This design was run with a modified .lib file in place of the original IHP SG13G2 PDK's. Gate delays, capacitances and power were changed (see the excerpt below), so these are not the results of the original IHP SG13G2. The PDK's .lef, .gds and wire RC files are unchanged.

[src/rtl/regfile_mp_if.sv]
// Bundles the decode/writeback side of regfile_mp: read ports, write ports,
// allocation request and the scoreboard vector.
interface regfile_mp_if #(
    parameter int DW       = 32,
    parameter int NUM_REGS = 32,
    parameter int AW       = 5,
    parameter int NUM_RD   = 2,
    parameter int NUM_WR   = 2
);
    logic [NUM_RD*AW-1:0] rd_addr;
    logic [NUM_RD*DW-1:0] rd_data;
    logic [NUM_RD-1:0]    rd_busy;
    logic [NUM_WR-1:0]    wr_en;
    logic [NUM_WR*AW-1:0] wr_addr;
    logic [NUM_WR*DW-1:0] wr_data;
    logic                 alloc_en;
    logic [AW-1:0]        alloc_addr;
    logic [NUM_REGS-1:0]  busy_vec;

    modport master (
        output rd_addr, wr_en, wr_addr, wr_data, alloc_en, alloc_addr,
        input  rd_data, rd_busy, busy_vec
    );

    modport slave (
        input  rd_addr, wr_en, wr_addr, wr_data, alloc_en, alloc_addr,
        output rd_data, rd_busy, busy_vec
    );
endinterface

[src/rtl/regfile_mp.sv]
// Multi-port register file with same-cycle write bypass and busy scoreboard.
// Combinational reads, one-edge write/scoreboard update, no backpressure;
// optional hardwired zero register under REGFILE_ZERO_REG_EN.
module regfile_mp #(
    parameter int DW       = 32,
    parameter int NUM_REGS = 32,
    parameter int AW       = 5,
    parameter int NUM_RD   = 2,
    parameter int NUM_WR   = 2
) (
    input  logic        clk,
    input  logic        rst,
    regfile_mp_if.slave rf
);
    // Lowest register index that accepts writes, allocs and bypass.
`ifdef REGFILE_ZERO_REG_EN
    localparam int FIRST_REG = 1;
`else
    localparam int FIRST_REG = 0;
`endif

    logic [DW-1:0]        mem_q [NUM_REGS];
    logic [DW-1:0]        mem_d [NUM_REGS];
    logic [NUM_REGS-1:0]  busy_q;
    logic [NUM_REGS-1:0]  busy_d;
    logic [NUM_RD*DW-1:0] rd_data_c;
    logic [NUM_RD-1:0]    rd_busy_c;

    // Ascending port order lets the highest-index port win; allocs land last.
    always_comb begin
        mem_d  = mem_q;
        busy_d = busy_q;
        for (int w = 0; w < NUM_WR; w++) begin
            for (int r = FIRST_REG; r < NUM_REGS; r++) begin
                if (rf.wr_en[w] && rf.wr_addr[w*AW +: AW] == AW'(r)) begin
                    mem_d[r]  = rf.wr_data[w*DW +: DW];
                    busy_d[r] = 1'b0;
                end
            end
        end
        for (int r = FIRST_REG; r < NUM_REGS; r++) begin
            if (rf.alloc_en && rf.alloc_addr == AW'(r)) begin
                busy_d[r] = 1'b1;
            end
        end
    end

    always_comb begin
        rd_data_c = '0;
        rd_busy_c = '0;
        for (int p = 0; p < NUM_RD; p++) begin
            logic byp_ok;
            byp_ok = 1'b0;
            for (int r = 0; r < NUM_REGS; r++) begin
                if (rf.rd_addr[p*AW +: AW] == AW'(r)) begin
                    rd_data_c[p*DW +: DW] = mem_q[r];
                    rd_busy_c[p]          = busy_q[r];
                end
            end
            // Only in-range, writable addresses may be bypassed.
            for (int r = FIRST_REG; r < NUM_REGS; r++) begin
                if (rf.rd_addr[p*AW +: AW] == AW'(r)) begin
                    byp_ok = 1'b1;
                end
            end
            for (int w = 0; w < NUM_WR; w++) begin
                if (byp_ok && rf.wr_en[w] &&
                    rf.wr_addr[w*AW +: AW] == rf.rd_addr[p*AW +: AW]) begin
                    rd_data_c[p*DW +: DW] = rf.wr_data[w*DW +: DW];
                    rd_busy_c[p]          = 1'b0;
                end
            end
        end
    end

    always_ff @(posedge clk) begin
        if (rst) begin
            for (int r = 0; r < NUM_REGS; r++) begin
                mem_q[r] <= DW'(r);
            end
            busy_q <= '0;
        end else begin
            mem_q  <= mem_d;
            busy_q <= busy_d;
        end
    end

    assign rf.rd_data  = rd_data_c;
    assign rf.rd_busy  = rd_busy_c;
    assign rf.busy_vec = busy_q;
endmodule

[src/flat_wrapper.sv]
// flat-port wrapper written by rule: the top's interface ports become plain ports
module regfile_mp_flat 
#(
    parameter int DW       = 32,
    parameter int NUM_REGS = 32,
    parameter int AW       = 5,
    parameter int NUM_RD   = 2,
    parameter int NUM_WR   = 2
)
  (clk, rst, rf_rd_addr, rf_wr_en, rf_wr_addr, rf_wr_data, rf_alloc_en, rf_alloc_addr, rf_rd_data, rf_rd_busy, rf_busy_vec);
  regfile_mp_if #(.DW(DW), .NUM_REGS(NUM_REGS), .AW(AW), .NUM_RD(NUM_RD), .NUM_WR(NUM_WR)) rf_i ();
  input  logic clk;
  input  logic rst;
  input wire logic [$bits(rf_i.rd_addr)-1:0] rf_rd_addr;
  input wire logic [$bits(rf_i.wr_en)-1:0] rf_wr_en;
  input wire logic [$bits(rf_i.wr_addr)-1:0] rf_wr_addr;
  input wire logic [$bits(rf_i.wr_data)-1:0] rf_wr_data;
  input wire logic [$bits(rf_i.alloc_en)-1:0] rf_alloc_en;
  input wire logic [$bits(rf_i.alloc_addr)-1:0] rf_alloc_addr;
  output wire logic [$bits(rf_i.rd_data)-1:0] rf_rd_data;
  output wire logic [$bits(rf_i.rd_busy)-1:0] rf_rd_busy;
  output wire logic [$bits(rf_i.busy_vec)-1:0] rf_busy_vec;
  assign rf_i.rd_addr = rf_rd_addr;
  assign rf_i.wr_en = rf_wr_en;
  assign rf_i.wr_addr = rf_wr_addr;
  assign rf_i.wr_data = rf_wr_data;
  assign rf_i.alloc_en = rf_alloc_en;
  assign rf_i.alloc_addr = rf_alloc_addr;
  assign rf_rd_data = rf_i.rd_data;
  assign rf_rd_busy = rf_i.rd_busy;
  assign rf_busy_vec = rf_i.busy_vec;
  regfile_mp #(.DW(DW), .NUM_REGS(NUM_REGS), .AW(AW), .NUM_RD(NUM_RD), .NUM_WR(NUM_WR)) u_core (.clk(clk), .rst(rst), .rf(rf_i));
endmodule
[config.mk]
export PLATFORM = ihp-sg13g2
export DESIGN_NAME = regfile_mp_flat
export DESIGN_NICKNAME = d
export VERILOG_FILES = /design/src/rtl/regfile_mp_if.sv /design/src/rtl/regfile_mp.sv /design/src/flat_wrapper.sv
export SDC_FILE = /design/constraint.sdc
export NUM_CORES = 2
export LEC_CHECK = 0
export BUFFER_PORTS_ARGS = -buffer_cell sg13g2_buf_2
export CORE_ASPECT_RATIO = 1.75
export CORE_UTILIZATION = 65
export CTS_CLUSTER_DIAMETER = 50
export CTS_CLUSTER_SIZE = 8
export DETAILED_ROUTE_END_ITERATION = 8
export GPL_TIMING_DRIVEN = 1
export LIB_FILES = /design/modified/sg13g2_stdcell_typ_1p20V_25C.lib
export PLACE_DENSITY = 0.81
export SLEW_MARGIN = 30
export SYNTH_ARGS = -nofsm -noshare
export SYNTH_HDL_FRONTEND = slang
export SYNTH_SLANG_ARGS = --single-unit
[constraint.sdc]
create_clock -name clk -period 1.9 [get_ports clk]
set_input_delay 0.095 -clock clk [delete_from_list [all_inputs] [get_ports clk]]
set_output_delay 0.095 -clock clk [all_outputs]
set_load 0.01 [all_outputs]
[ihp-sg13g2_excerpts/config.mk]
# From ihp-sg13g2/config.mk (excerpt)
# A value set with ?= is a default, which the design's own settings replace.
export DONT_USE_CELLS += \
sg13g2_lgcp_1 \
sg13g2_sighold \
sg13g2_slgcp_1 \
sg13g2_dfrbp_2
export IO_PLACER_V ?= Metal2
export IO_PLACER_H ?= Metal3
export MIN_ROUTING_LAYER    ?= Metal2
export MAX_ROUTING_LAYER    ?= Metal5
[ihp-sg13g2_excerpts/tech.lef]
# From ihp-sg13g2/lef/sg13g2_tech.lef (excerpt)
LAYER Metal2
  TYPE ROUTING ;
  DIRECTION VERTICAL ;
  PITCH 0.48 ;
  WIDTH 0.20 ;
END Metal2
LAYER Metal3
  TYPE ROUTING ;
  DIRECTION HORIZONTAL ;
  PITCH 0.42 ;
  WIDTH 0.20 ;
END Metal3
LAYER Metal4
  TYPE ROUTING ;
  DIRECTION VERTICAL ;
  PITCH 0.48 ;
  WIDTH 0.20 ;
END Metal4
LAYER Metal5
  TYPE ROUTING ;
  DIRECTION HORIZONTAL ;
  PITCH 0.42 ;
  WIDTH 0.20 ;
END Metal5
# From ihp-sg13g2/lef/sg13g2_stdcell.lef (excerpt)
SITE CoreSite
  CLASS CORE ;
  SIZE 0.48 BY 3.78 ;
END CoreSite
[ihp-sg13g2_excerpts/setRC.tcl]
# From ihp-sg13g2/setRC.tcl (excerpt)
# Resistance in kohm and capacitance in pF, per um of wire. Final timing uses extracted values instead.
set_layer_rc -layer Metal2 -resistance 2.53519E-03 -capacitance 1.69121E-04
set_layer_rc -layer Metal3 -resistance 1.54329E-03 -capacitance 1.82832E-04
set_layer_rc -layer Metal4 -resistance 6.31424E-04 -capacitance 1.66454E-04
set_layer_rc -layer Metal5 -resistance 6.84051E-04 -capacitance 8.57431E-05
set_wire_rc -signal -resistance 2.07259E-03 -capacitance 1.73072E-04
set_wire_rc -clock -resistance 2.48603E-03 -capacitance 1.44812E-04
[ihp-sg13g2_excerpts/modified/cells.lib]
/* Modified .lib (not the original IHP SG13G2 values) */
/* Excerpt of the modified library that the flow read. It holds, for a selection of cell families,
   the type with the most total area after synthesis. It also covers part of the worst setup path
   after layout. Delay tables are given for some arcs of that path, cut to the rows and columns near
   its slews and loads. Of an arc's conditions, only those that set its delay on the path are kept.
   Further tables are examples, with their first few index points only. Everything else is left out.
   */
/* /design/modified/sg13g2_stdcell_typ_1p20V_25C.lib (modified) */
library (sg13g2_stdcell_typ_1p20V_25C) {
  delay_model : table_lookup;
  capacitive_load_unit (1,pf);
  leakage_power_unit : "1pW";
  time_unit : "1ns";
  voltage_unit : "1V";
  input_threshold_pct_fall : 50;
  input_threshold_pct_rise : 50;
  nom_voltage : 1.2;
  output_threshold_pct_fall : 50;
  output_threshold_pct_rise : 50;
  slew_lower_threshold_pct_fall : 20;
  slew_lower_threshold_pct_rise : 20;
  slew_upper_threshold_pct_fall : 80;
  slew_upper_threshold_pct_rise : 80;
  power_lut_template (POWER_7x7ds1) {
    variable_1 : input_transition_time;
    variable_2 : total_output_net_capacitance;
  }
  lu_table_template (TIMING_DELAY_7x7ds1) {
    variable_1 : input_net_transition;
    variable_2 : total_output_net_capacitance;
  }
  power_lut_template (passive_POWER_7x1ds1) {
    variable_1 : input_transition_time;
  }
  cell (sg13g2_a221oi_1) {
    area : 14.5152;
    pin (Y) {
      direction : "output";
      function : "!((A1*A2)+(B1*B2)+C1)";
      timing () {
        related_pin : "B2";
        timing_sense : negative_unate;
        timing_type : combinational;
        when : "(A1 * !A2 * B1 * !C1)";
        cell_rise (TIMING_DELAY_7x7ds1) {
          index_1 ("0.0186, 0.0966");
          index_2 ("0.0234, 0.039");
          values ( \
            "0.343728, 0.497451", \
            "0.378101, 0.532197" \
          );
        }
      }
    }
    pin (A1) {
      direction : "input";
      capacitance : 0.00264023;
    }
    pin (A2) {
      direction : "input";
      capacitance : 0.0026722;
    }
    pin (B1) {
      direction : "input";
      capacitance : 0.00260283;
    }
    pin (B2) {
      direction : "input";
      capacitance : 0.00268833;
    }
    pin (C1) {
      direction : "input";
      capacitance : 0.00254175;
    }
  }
  cell (sg13g2_a22oi_1) {
    area : 10.8486;
    cell_leakage_power : 86.0963;
    pin (Y) {
      direction : "output";
      function : "!((A1*A2)+(B1*B2))";
      timing () {
        related_pin : "A2";
        timing_sense : negative_unate;
        timing_type : combinational;
        when : "(A1 * B1)";
        cell_fall (TIMING_DELAY_7x7ds1) {
          index_1 ("0.0186, 0.0966, 0.174");
          index_2 ("0.001, 0.0234, 0.039");
          values ( \
            "0.0541882, 0.160554, 0.232463", \
            "0.0879996, 0.202366, 0.274725", \
            "0.111002, 0.238945, 0.313951" \
          );
        }
      }
    }
    pin (A1) {
      direction : "input";
      capacitance : 0.00276221;
    }
    pin (A2) {
      direction : "input";
      capacitance : 0.00275516;
    }
    pin (B1) {
      direction : "input";
      capacitance : 0.0027037;
    }
    pin (B2) {
      direction : "input";
      capacitance : 0.0026837;
    }
  }
  cell (sg13g2_and2_1) {
    area : 9.072;
    cell_leakage_power : 82.566;
    pin (X) {
      direction : "output";
      function : "(A*B)";
      timing () {
        related_pin : "A";
        timing_sense : positive_unate;
        timing_type : combinational;
        cell_rise (TIMING_DELAY_7x7ds1) {
          index_1 ("0.0186, 0.0966");
          index_2 ("0.001, 0.0234, 0.039");
          values ( \
            "0.0941424, 0.191816, 0.253875", \
            "0.139852, 0.238908, 0.300858" \
          );
        }
      }
    }
    pin (A) {
      direction : "input";
      capacitance : 0.00175437;
    }
    pin (B) {
      direction : "input";
      capacitance : 0.00174992;
    }
  }
  cell (sg13g2_buf_1) {
    area : 7.2576;
    pin (X) {
      direction : "output";
      function : "A";
      timing () {
        related_pin : "A";
        timing_sense : positive_unate;
        timing_type : combinational;
        cell_rise (TIMING_DELAY_7x7ds1) {
          index_1 ("0.0966, 0.174, 0.3294, 0.6408");
          index_2 ("0.001, 0.0234");
          values ( \
            "0.0696984, 0.125352", \
            "0.0871819, 0.143454", \
            "0.111643, 0.170271", \
            "0.144527, 0.209167" \
          );
        }
      }
    }
    pin (A) {
      direction : "input";
      capacitance : 0.00230866;
    }
  }
  cell (sg13g2_buf_4) {
    area : 14.5152;
    cell_leakage_power : 293.498;
    pin (X) {
      direction : "output";
      function : "A";
    }
    pin (A) {
      direction : "input";
      capacitance : 0.00377619;
    }
  }
  cell (sg13g2_dfrbpq_1) {
    area : 48.9888;
    cell_leakage_power : 398.202;
    pin (Q) {
      direction : "output";
      function : "IQ";
      timing () {
        related_pin : "CLK";
        timing_sense : non_unate;
        timing_type : rising_edge;
        cell_rise (TIMING_DELAY_7x7ds1) {
          index_1 ("0.0186, 0.0966");
          index_2 ("0.001, 0.0234");
          values ( \
            "0.221963, 0.31461", \
            "0.275314, 0.368777" \
          );
        }
      }
    }
    pin (CLK) {
      direction : "input";
      capacitance : 0.00196647;
      internal_power () {
        rise_power (passive_POWER_7x1ds1) {
          index_1 ("0.0186, 0.0966, 0.174");
          values ( \
            "0.0162388, 0.0156709, 0.0157097" \
          );
        }
      }
    }
    pin (D) {
      direction : "input";
      capacitance : 0.00100793;
    }
    pin (RESET_B) {
      direction : "input";
      capacitance : 0.00361153;
    }
    ff (IQ,IQN) {
      clear : "RESET_B'";
      clocked_on : "CLK";
      next_state : "D";
    }
  }
  cell (sg13g2_inv_1) {
    area : 5.4432;
    cell_leakage_power : 28.3514;
    pin (Y) {
      direction : "output";
      function : "!(A)";
      timing () {
        related_pin : "A";
        timing_sense : negative_unate;
        timing_type : combinational;
        cell_rise (TIMING_DELAY_7x7ds1) {
          index_1 ("0.0186, 0.0966, 0.174");
          index_2 ("0.001, 0.0234");
          values ( \
            "0.0230325, 0.0950845", \
            "0.0446134, 0.142664", \
            "0.0553944, 0.180354" \
          );
        }
      }
    }
    pin (A) {
      direction : "input";
      capacitance : 0.0025807;
    }
  }
  cell (sg13g2_mux2_1) {
    area : 18.144;
    cell_leakage_power : 174.901;
    pin (X) {
      direction : "output";
      function : "(!S*A0)+(S*A1)";
      timing () {
        related_pin : "A0";
        timing_sense : positive_unate;
        timing_type : combinational;
        cell_rise (TIMING_DELAY_7x7ds1) {
          index_1 ("0.0186, 0.0966");
          index_2 ("0.001, 0.0234");
          values ( \
            "0.0699862, 0.132546", \
            "0.101446, 0.1643" \
          );
        }
      }
      internal_power () {
        related_pin : "S";
        rise_power (POWER_7x7ds1) {
          index_1 ("0.0186, 0.0966");
          index_2 ("0.001, 0.0234, 0.039");
          values ( \
            "0.0114367, 0.0119163, 0.0119509", \
            "0.0113216, 0.0117769, 0.0118505" \
          );
        }
      }
    }
    pin (A0) {
      direction : "input";
      capacitance : 0.00230786;
    }
    pin (A1) {
      direction : "input";
      capacitance : 0.00239423;
    }
    pin (S) {
      direction : "input";
      capacitance : 0.00419176;
    }
  }
  cell (sg13g2_nand3b_1) {
    area : 12.7008;
    pin (Y) {
      direction : "output";
      function : "!(!A_N*B*C)";
      timing () {
        related_pin : "B";
        timing_sense : negative_unate;
        timing_type : combinational;
        cell_fall (TIMING_DELAY_7x7ds1) {
          index_1 ("0.0186, 0.0966");
          index_2 ("0.001, 0.0234");
          values ( \
            "0.0489214, 0.167405", \
            "0.0704943, 0.196567" \
          );
        }
      }
    }
    pin (A_N) {
      direction : "input";
      capacitance : 0.00151134;
    }
    pin (B) {
      direction : "input";
      capacitance : 0.0020217;
    }
    pin (C) {
      direction : "input";
      capacitance : 0.00203309;
    }
  }
  cell (sg13g2_nand4_1) {
    area : 10.8864;
    cell_leakage_power : 84.2461;
    pin (Y) {
      direction : "output";
      function : "!(A*B*C*D)";
    }
    pin (A) {
      direction : "input";
      capacitance : 0.0019523;
    }
    pin (B) {
      direction : "input";
      capacitance : 0.00204703;
    }
    pin (C) {
      direction : "input";
      capacitance : 0.00205977;
    }
    pin (D) {
      direction : "input";
      capacitance : 0.00203955;
    }
  }
  cell (sg13g2_nor2_1) {
    area : 7.2576;
    cell_leakage_power : 45.6079;
    pin (Y) {
      direction : "output";
      function : "!(A+B)";
      internal_power () {
        related_pin : "B";
        rise_power (POWER_7x7ds1) {
          index_1 ("0.0186, 0.0966");
          index_2 ("0.001, 0.0234");
          values ( \
            "0.00418671, 0.00496979", \
            "0.00403036, 0.00449504" \
          );
        }
      }
    }
    pin (A) {
      direction : "input";
      capacitance : 0.00261498;
    }
    pin (B) {
      direction : "input";
      capacitance : 0.00251039;
    }
  }
  cell (sg13g2_nor4_2) {
    area : 21.7728;
    pin (Y) {
      direction : "output";
      function : "!(A+B+C+D)";
      timing () {
        related_pin : "D";
        timing_sense : negative_unate;
        timing_type : combinational;
        cell_fall (TIMING_DELAY_7x7ds1) {
          index_1 ("0.0186, 0.0966, 0.174");
          index_2 ("0.001, 0.0468");
          values ( \
            "0.0247601, 0.0799506", \
            "0.049645, 0.129096", \
            "0.062614, 0.165943" \
          );
        }
      }
    }
    pin (A) {
      direction : "input";
      capacitance : 0.00495264;
    }
    pin (B) {
      direction : "input";
      capacitance : 0.00491676;
    }
    pin (C) {
      direction : "input";
      capacitance : 0.00487797;
    }
    pin (D) {
      direction : "input";
      capacitance : 0.00475921;
    }
  }
  cell (sg13g2_o21ai_1) {
    area : 9.072;
    cell_leakage_power : 96.2464;
    pin (Y) {
      direction : "output";
      function : "!((A1+A2)*B1)";
      timing () {
        related_pin : "A1";
        timing_sense : negative_unate;
        timing_type : combinational;
        cell_rise (TIMING_DELAY_7x7ds1) {
          index_1 ("0.0186, 0.0966, 0.174");
          index_2 ("0.001, 0.0234, 0.039");
          values ( \
            "0.0868939, 0.290715, 0.430279", \
            "0.123953, 0.332842, 0.472774", \
            "0.148049, 0.368895, 0.509339" \
          );
        }
      }
    }
    pin (A1) {
      direction : "input";
      capacitance : 0.00269724;
    }
    pin (A2) {
      direction : "input";
      capacitance : 0.00267248;
    }
    pin (B1) {
      direction : "input";
      capacitance : 0.0025677;
    }
  }
  cell (sg13g2_or2_1) {
    area : 9.072;
    cell_leakage_power : 59.7454;
    pin (X) {
      direction : "output";
      function : "(A+B)";
      timing () {
        related_pin : "A";
        timing_sense : positive_unate;
        timing_type : combinational;
        cell_rise (TIMING_DELAY_7x7ds1) {
          index_1 ("0.0186, 0.0966, 0.174");
          index_2 ("0.001, 0.0234");
          values ( \
            "0.0721494, 0.156596", \
            "0.119719, 0.204836", \
            "0.150396, 0.236626" \
          );
        }
      }
    }
    pin (A) {
      direction : "input";
      capacitance : 0.00227125;
    }
    pin (B) {
      direction : "input";
      capacitance : 0.00211335;
    }
  }
  cell (sg13g2_tiehi) {
    area : 7.2576;
    cell_leakage_power : 30.1944;
    pin (L_HI) {
      direction : "output";
      function : "1";
    }
  }
  cell (sg13g2_xor2_1) {
    area : 14.5152;
    cell_leakage_power : 105.346;
    pin (X) {
      direction : "output";
      function : "(A^B)";
      timing () {
        related_pin : "A";
        timing_sense : non_unate;
        timing_type : combinational;
        cell_rise (TIMING_DELAY_7x7ds1) {
          index_1 ("0.0186, 0.0966, 0.174");
          index_2 ("0.001, 0.0234, 0.039");
          values ( \
            "0.0757568, 0.24596, 0.362533", \
            "0.112668, 0.288659, 0.405611", \
            "0.135257, 0.324603, 0.442533" \
          );
        }
      }
    }
    pin (A) {
      direction : "input";
      capacitance : 0.00465367;
    }
    pin (B) {
      direction : "input";
      capacitance : 0.00415984;
    }
  }
}
Results with the modified .lib:
---- Use of the excerpt's cells after synthesis ----
cells by type
  cell type         count  area (um^2)
  dfrbpq_1          1,056  51,732.2
  nor2_1            1,713  12,432.3
  mux2_1            645    11,702.9
  a22oi_1           974    10,566.5
  a221oi_1          375    5,443.2
  buf_4             333    4,833.6
  buf_1             473    3,432.8
  nand4_1           221    2,405.9
  o21ai_1           180    1,633.0
  nand3b_1          28     355.6
  and2_1            39     353.8
  or2_1             26     235.9
  xor2_1            16     232.2
  inv_1             24     130.6
  nor4_2            4      87.1
  tiehi             1      7.3
  other types (26)  2,664  26,323.3
  total             8,772  131,908.2

---- Cell delays on the worst setup path of the routed design ----
Extracted parasitics: loads include the wires, and delays are computed at the effective capacitance, not at the whole load.
launch
  path type ............................... input port to output port
  input arrival ........................... 0.0950 ns
arcs
  cell type  pins     transitions   input wire delay (ns)  slew at the input (ns)  load capacitance (pF)  cell delay (ns)  output arrival (ns)
  buf_2      A to X   rise to rise  0.0001                 0.0003                  0.0748                 0.1254           0.2205
  buf_2      A to X   rise to rise  0.0097                 0.1347                  0.0381                 0.1349           0.3651
  nand3b_1   B to Y   rise to fall  0.0037                 0.0753                  0.0191                 0.1640           0.5328
  buf_1      A to X   fall to fall  0.0001                 0.1566                  0.0247                 0.1342           0.6671
  nor2_1     A to Y   fall to rise  0.0019                 0.0708                  0.0109                 0.1235           0.7924
  buf_4      A to X   rise to rise  0.0007                 0.1267                  0.1160                 0.1655           0.9586
  buf_1      A to X   rise to rise  0.0311                 0.1230                  0.0166                 0.1139           1.1036
  a22oi_1    A2 to Y  rise to fall  0.0016                 0.0647                  0.0109                 0.1231           1.2283
  nand4_1    B to Y   fall to rise  0.0008                 0.1252                  0.0132                 0.0970           1.3261
  nor4_2     D to Y   rise to fall  0.0019                 0.0775                  0.0054                 0.0506           1.3785
  a221oi_1   B2 to Y  fall to rise  0.0006                 0.0369                  0.0299                 0.4144           1.7935
  buf_1      A to X   rise to rise  0.0035                 0.4762                  0.0036                 0.1341           1.9312
  buf_2      A to X   rise to rise  0.0001                 0.0343                  0.0140                 0.0699           2.0012
at the end point
  arrival time ............................ 2.0019 ns
  data required time ...................... 1.8050 ns
  path slack .............................. -0.1969 ns

Results with the modified .lib:
==> key figures <==
GRT
  • Number of global-route vias before repair: 82900
  • Initial antenna violation count: 1
  • First-pass GRT wire length: 817200 µm
  • GRT Residual Overflow: 0
  • Largest net degree at the start of global routing: 17
  • Total GRT Usage: 32.57%

Logic synthesis
  • Syn Area/Cell: 15.04 µm²
  • Synth Register Bits: 1056
  • Synth area leader: dfrbpq_1
  • Unique masters post-synth: 42
  • Synth warn: 1
  • Cells after Synth: 8772
  • Post-synth top area share: 39.22%
  • Post-Syn Area: 0.1319 mm²
  • Simple-gate share of the synthesized area: 26.46%
  • Post-synthesis mux area share: 8.901%
  • Compound-Gate Fraction of Synth Area: 14.07%
  • Largest family of logic cells by synthesized area: simple AND/OR/NAND/NOR gates
  • Main area contributors after synthesis: dfrbpq_1, nor2_1, mux2_1, a22oi_1, nor3_1
  • XOR/XNOR Fraction of Synth Area: 0.2201%
  • Sequential area share after synthesis: 39.22%

Final layout
  • Non-filler cells, final: 11010
  • Commonest non-fill, non-tap cell in the layout: nor2_1
  • Layout area overhead: 18.39%
  • Final instance area: 0.1562 mm²
  • Most frequent cells in the layout: nor2_1, buf_1, tiehi
  • Share of layout cells above drive strength 1: 11.31%
  • Diodes inserted: 0
  • Util after Layout: 77.34%
  • Final nets: 11060

Routing
  • Highest routed metal layer: Metal5
  • WL Metal4: 182600 µm
  • Metal2 wire length: 183700 µm
  • WL Metal3: 215700 µm
  • Routed WL: 624700 µm
  • # DRC: 216
  • Vias/cell: 8.670
  • Drt wl/cell: 56.72 µm
  • Starting DRT DRC Count: 21610
  • Post-route ant nets: 0
  • First-pass DRT Iterations: 9
  • Total vias in the final route: 95480

Die
  • Well Taps: 0
  • Die area: 0.2370 mm²
  • Die width: 375.6 µm
  • Die span in y: 631.0 µm
  • Site row count: 157
  • Initial core utilization: 65.33%
  • Top Ports: 192
  • CORE AREA: 0.2020 mm²

Placed design
  • Inst Count DP: 10660
  • Final GP Congestion: 0.8666
  • Post-DP HPWL: 479500 µm
  • Worst slack, placed: -99.07 ps
  • DP Area: 0.1441 mm²
  • Number of port buffers: 191

Timing
  • Fin crit period: 2097 ps
  • Worst Skew: 0 ps
  • RSZ-0062 raised after global routing: yes
  • Final WS setup: -196.9 ps
  • Final period util: 110.4%
  • Pins over their fanout limit: 1
  • Fin. Hold Viols: 0
  • Pins Over Slew Limit: 0
  • Final hold slack: 62.86 ps
  • Fmax: 476.9 MHz
  • Rel. slew slack: 76.99%
  • Final setup viols: 30
  • Worst-Margin Slew: 577.0 ps

Clock tree
  • Sink Count: 1056
  • Worst skew pair latency: 420 ps
  • Clock slew at reported path FFs: 20 ps
  • Root buf cell: buf_16
  • CTS buffer count: 191
  • CTS tree: done
  • Htree depth: 5
  • Clk buf depth: 4

Setup path
  • CP Data Required Time: 1800 ps
  • WS Path Type: in2out
  • Setup crit end kind: output port
  • Startpoint types: primary input
  • Worst Path Arrival: 2000 ps
  • Largest fanout on the critical path: 8

Min path
  • Type of the worst min-delay path: in2reg

Run status
  • Violated checks: design-rule violations, max-fanout violations, negative setup slack
  • Status: complete, but fails checks

Power
  • Pwr/cell area: 486.2 mW/mm²
  • Worst-case vdd ir drop: 0.01869 V
  • Leak pwr: 2557 nW

Job
  • Max-cap viol count: 0
cells by family (layout without fill, tap and decap cells):
logic type                after synthesis  after routing
AOI/OAI and AO/OA                    1624           1624
xor gates and xnor gates               20             20
buffers and inverters                1291           2477
DFF                                  1056           1056
muxes                                 646            646
other                                   1           1056
and+or+nand+nor                      4134           4134
registers in the layout, indices dropped and copies added, names as in the netlist:
name and count:
u_core.mem_q 1024, u_core.rf.busy_vec 32
per-layer routing:
metal	track usage (%)	vias to the layer above
Metal1	-	35640
Metal2	62.08	40580
Metal3	44.45	14140
Metal4	24.81	5129
Metal5	2.885	-
final timing paths:
kind | from | to | slack (ps) | cells after the start
max | rf_rd_addr[7] | rf_rd_data[53] | -200 | 13
max reg2reg | u_core.mem_q[691] | u_core.mem_q[691] | 690 | 4
min | rf_wr_data[8] | u_core.mem_q[712] | 60 | 3
min reg2reg | u_core.rf.busy_vec[28] | u_core.rf.busy_vec[28] | 490 | 2
report_power, final:
group / internal [W] / switching [W]
clock: 0.0187 / 0.00738
combinational: 0.00182 / 0.00291
sequential: 0.0448 / 0.000364
area by class of cell:
type	instances	area, µm²
timing repair buffer	2214	20900
inverter	26	148.8
fill	8501	45760
sequential	1056	51780
clock buffer	227	9580
multi-input combinational	6424	66050
clock inverter	10	83.46
tie	1056	7664
stage by stage:
step           power (W)  setup TNS (ps)
3_3_place_gp     0.04943          -688.4
6_report         0.07595           -1849
4_1_cts          0.07499          -144.8
2_1_floorplan    0.04784               0
5_1_grt          0.07637          -908.8
3_5_place_dp     0.04952          -813.7
cell usage after synthesis, drive strengths merged:
library cell / number
a21o: 3
dfrbpq: 1056
or2: 27
nand3: 149
nor2: 1720
xnor2: 4
buf: 1265
and3: 13
a21oi: 92
a22oi: 974
and4: 18
nand2: 226
xor2: 16
o21ai: 180
nor3: 1032
nor2b: 397
nand3b: 28
a221oi: 375
or3: 9
mux4: 1
tiehi: 1
nand4: 221
or4: 1
nand2b: 203
inv: 26
mux2: 645
nor4: 51
and2: 39
timing repair:
action / 4_1_cts / 5_1_grt
hold endpoints to repair: 260 / 0
gates resized for setup: 54 / 119
setup buffers: 8 / 35
setup endpoints to repair: 19 / 39
hold buffers: 75 / 0
pin swaps: 17 / 49
critical path, stage by stage:
cell      delay (ps)
buf_2            130
buf_2            130
nand3b_1         160
buf_1            130
nor2_1           120
buf_4            170
buf_1            110
a22oi_1          120
nand4_1          100
nor4_2            50
a221oi_1         410
buf_1            130
buf_2             70
Note: power is estimated with default switching activity, not from simulation.
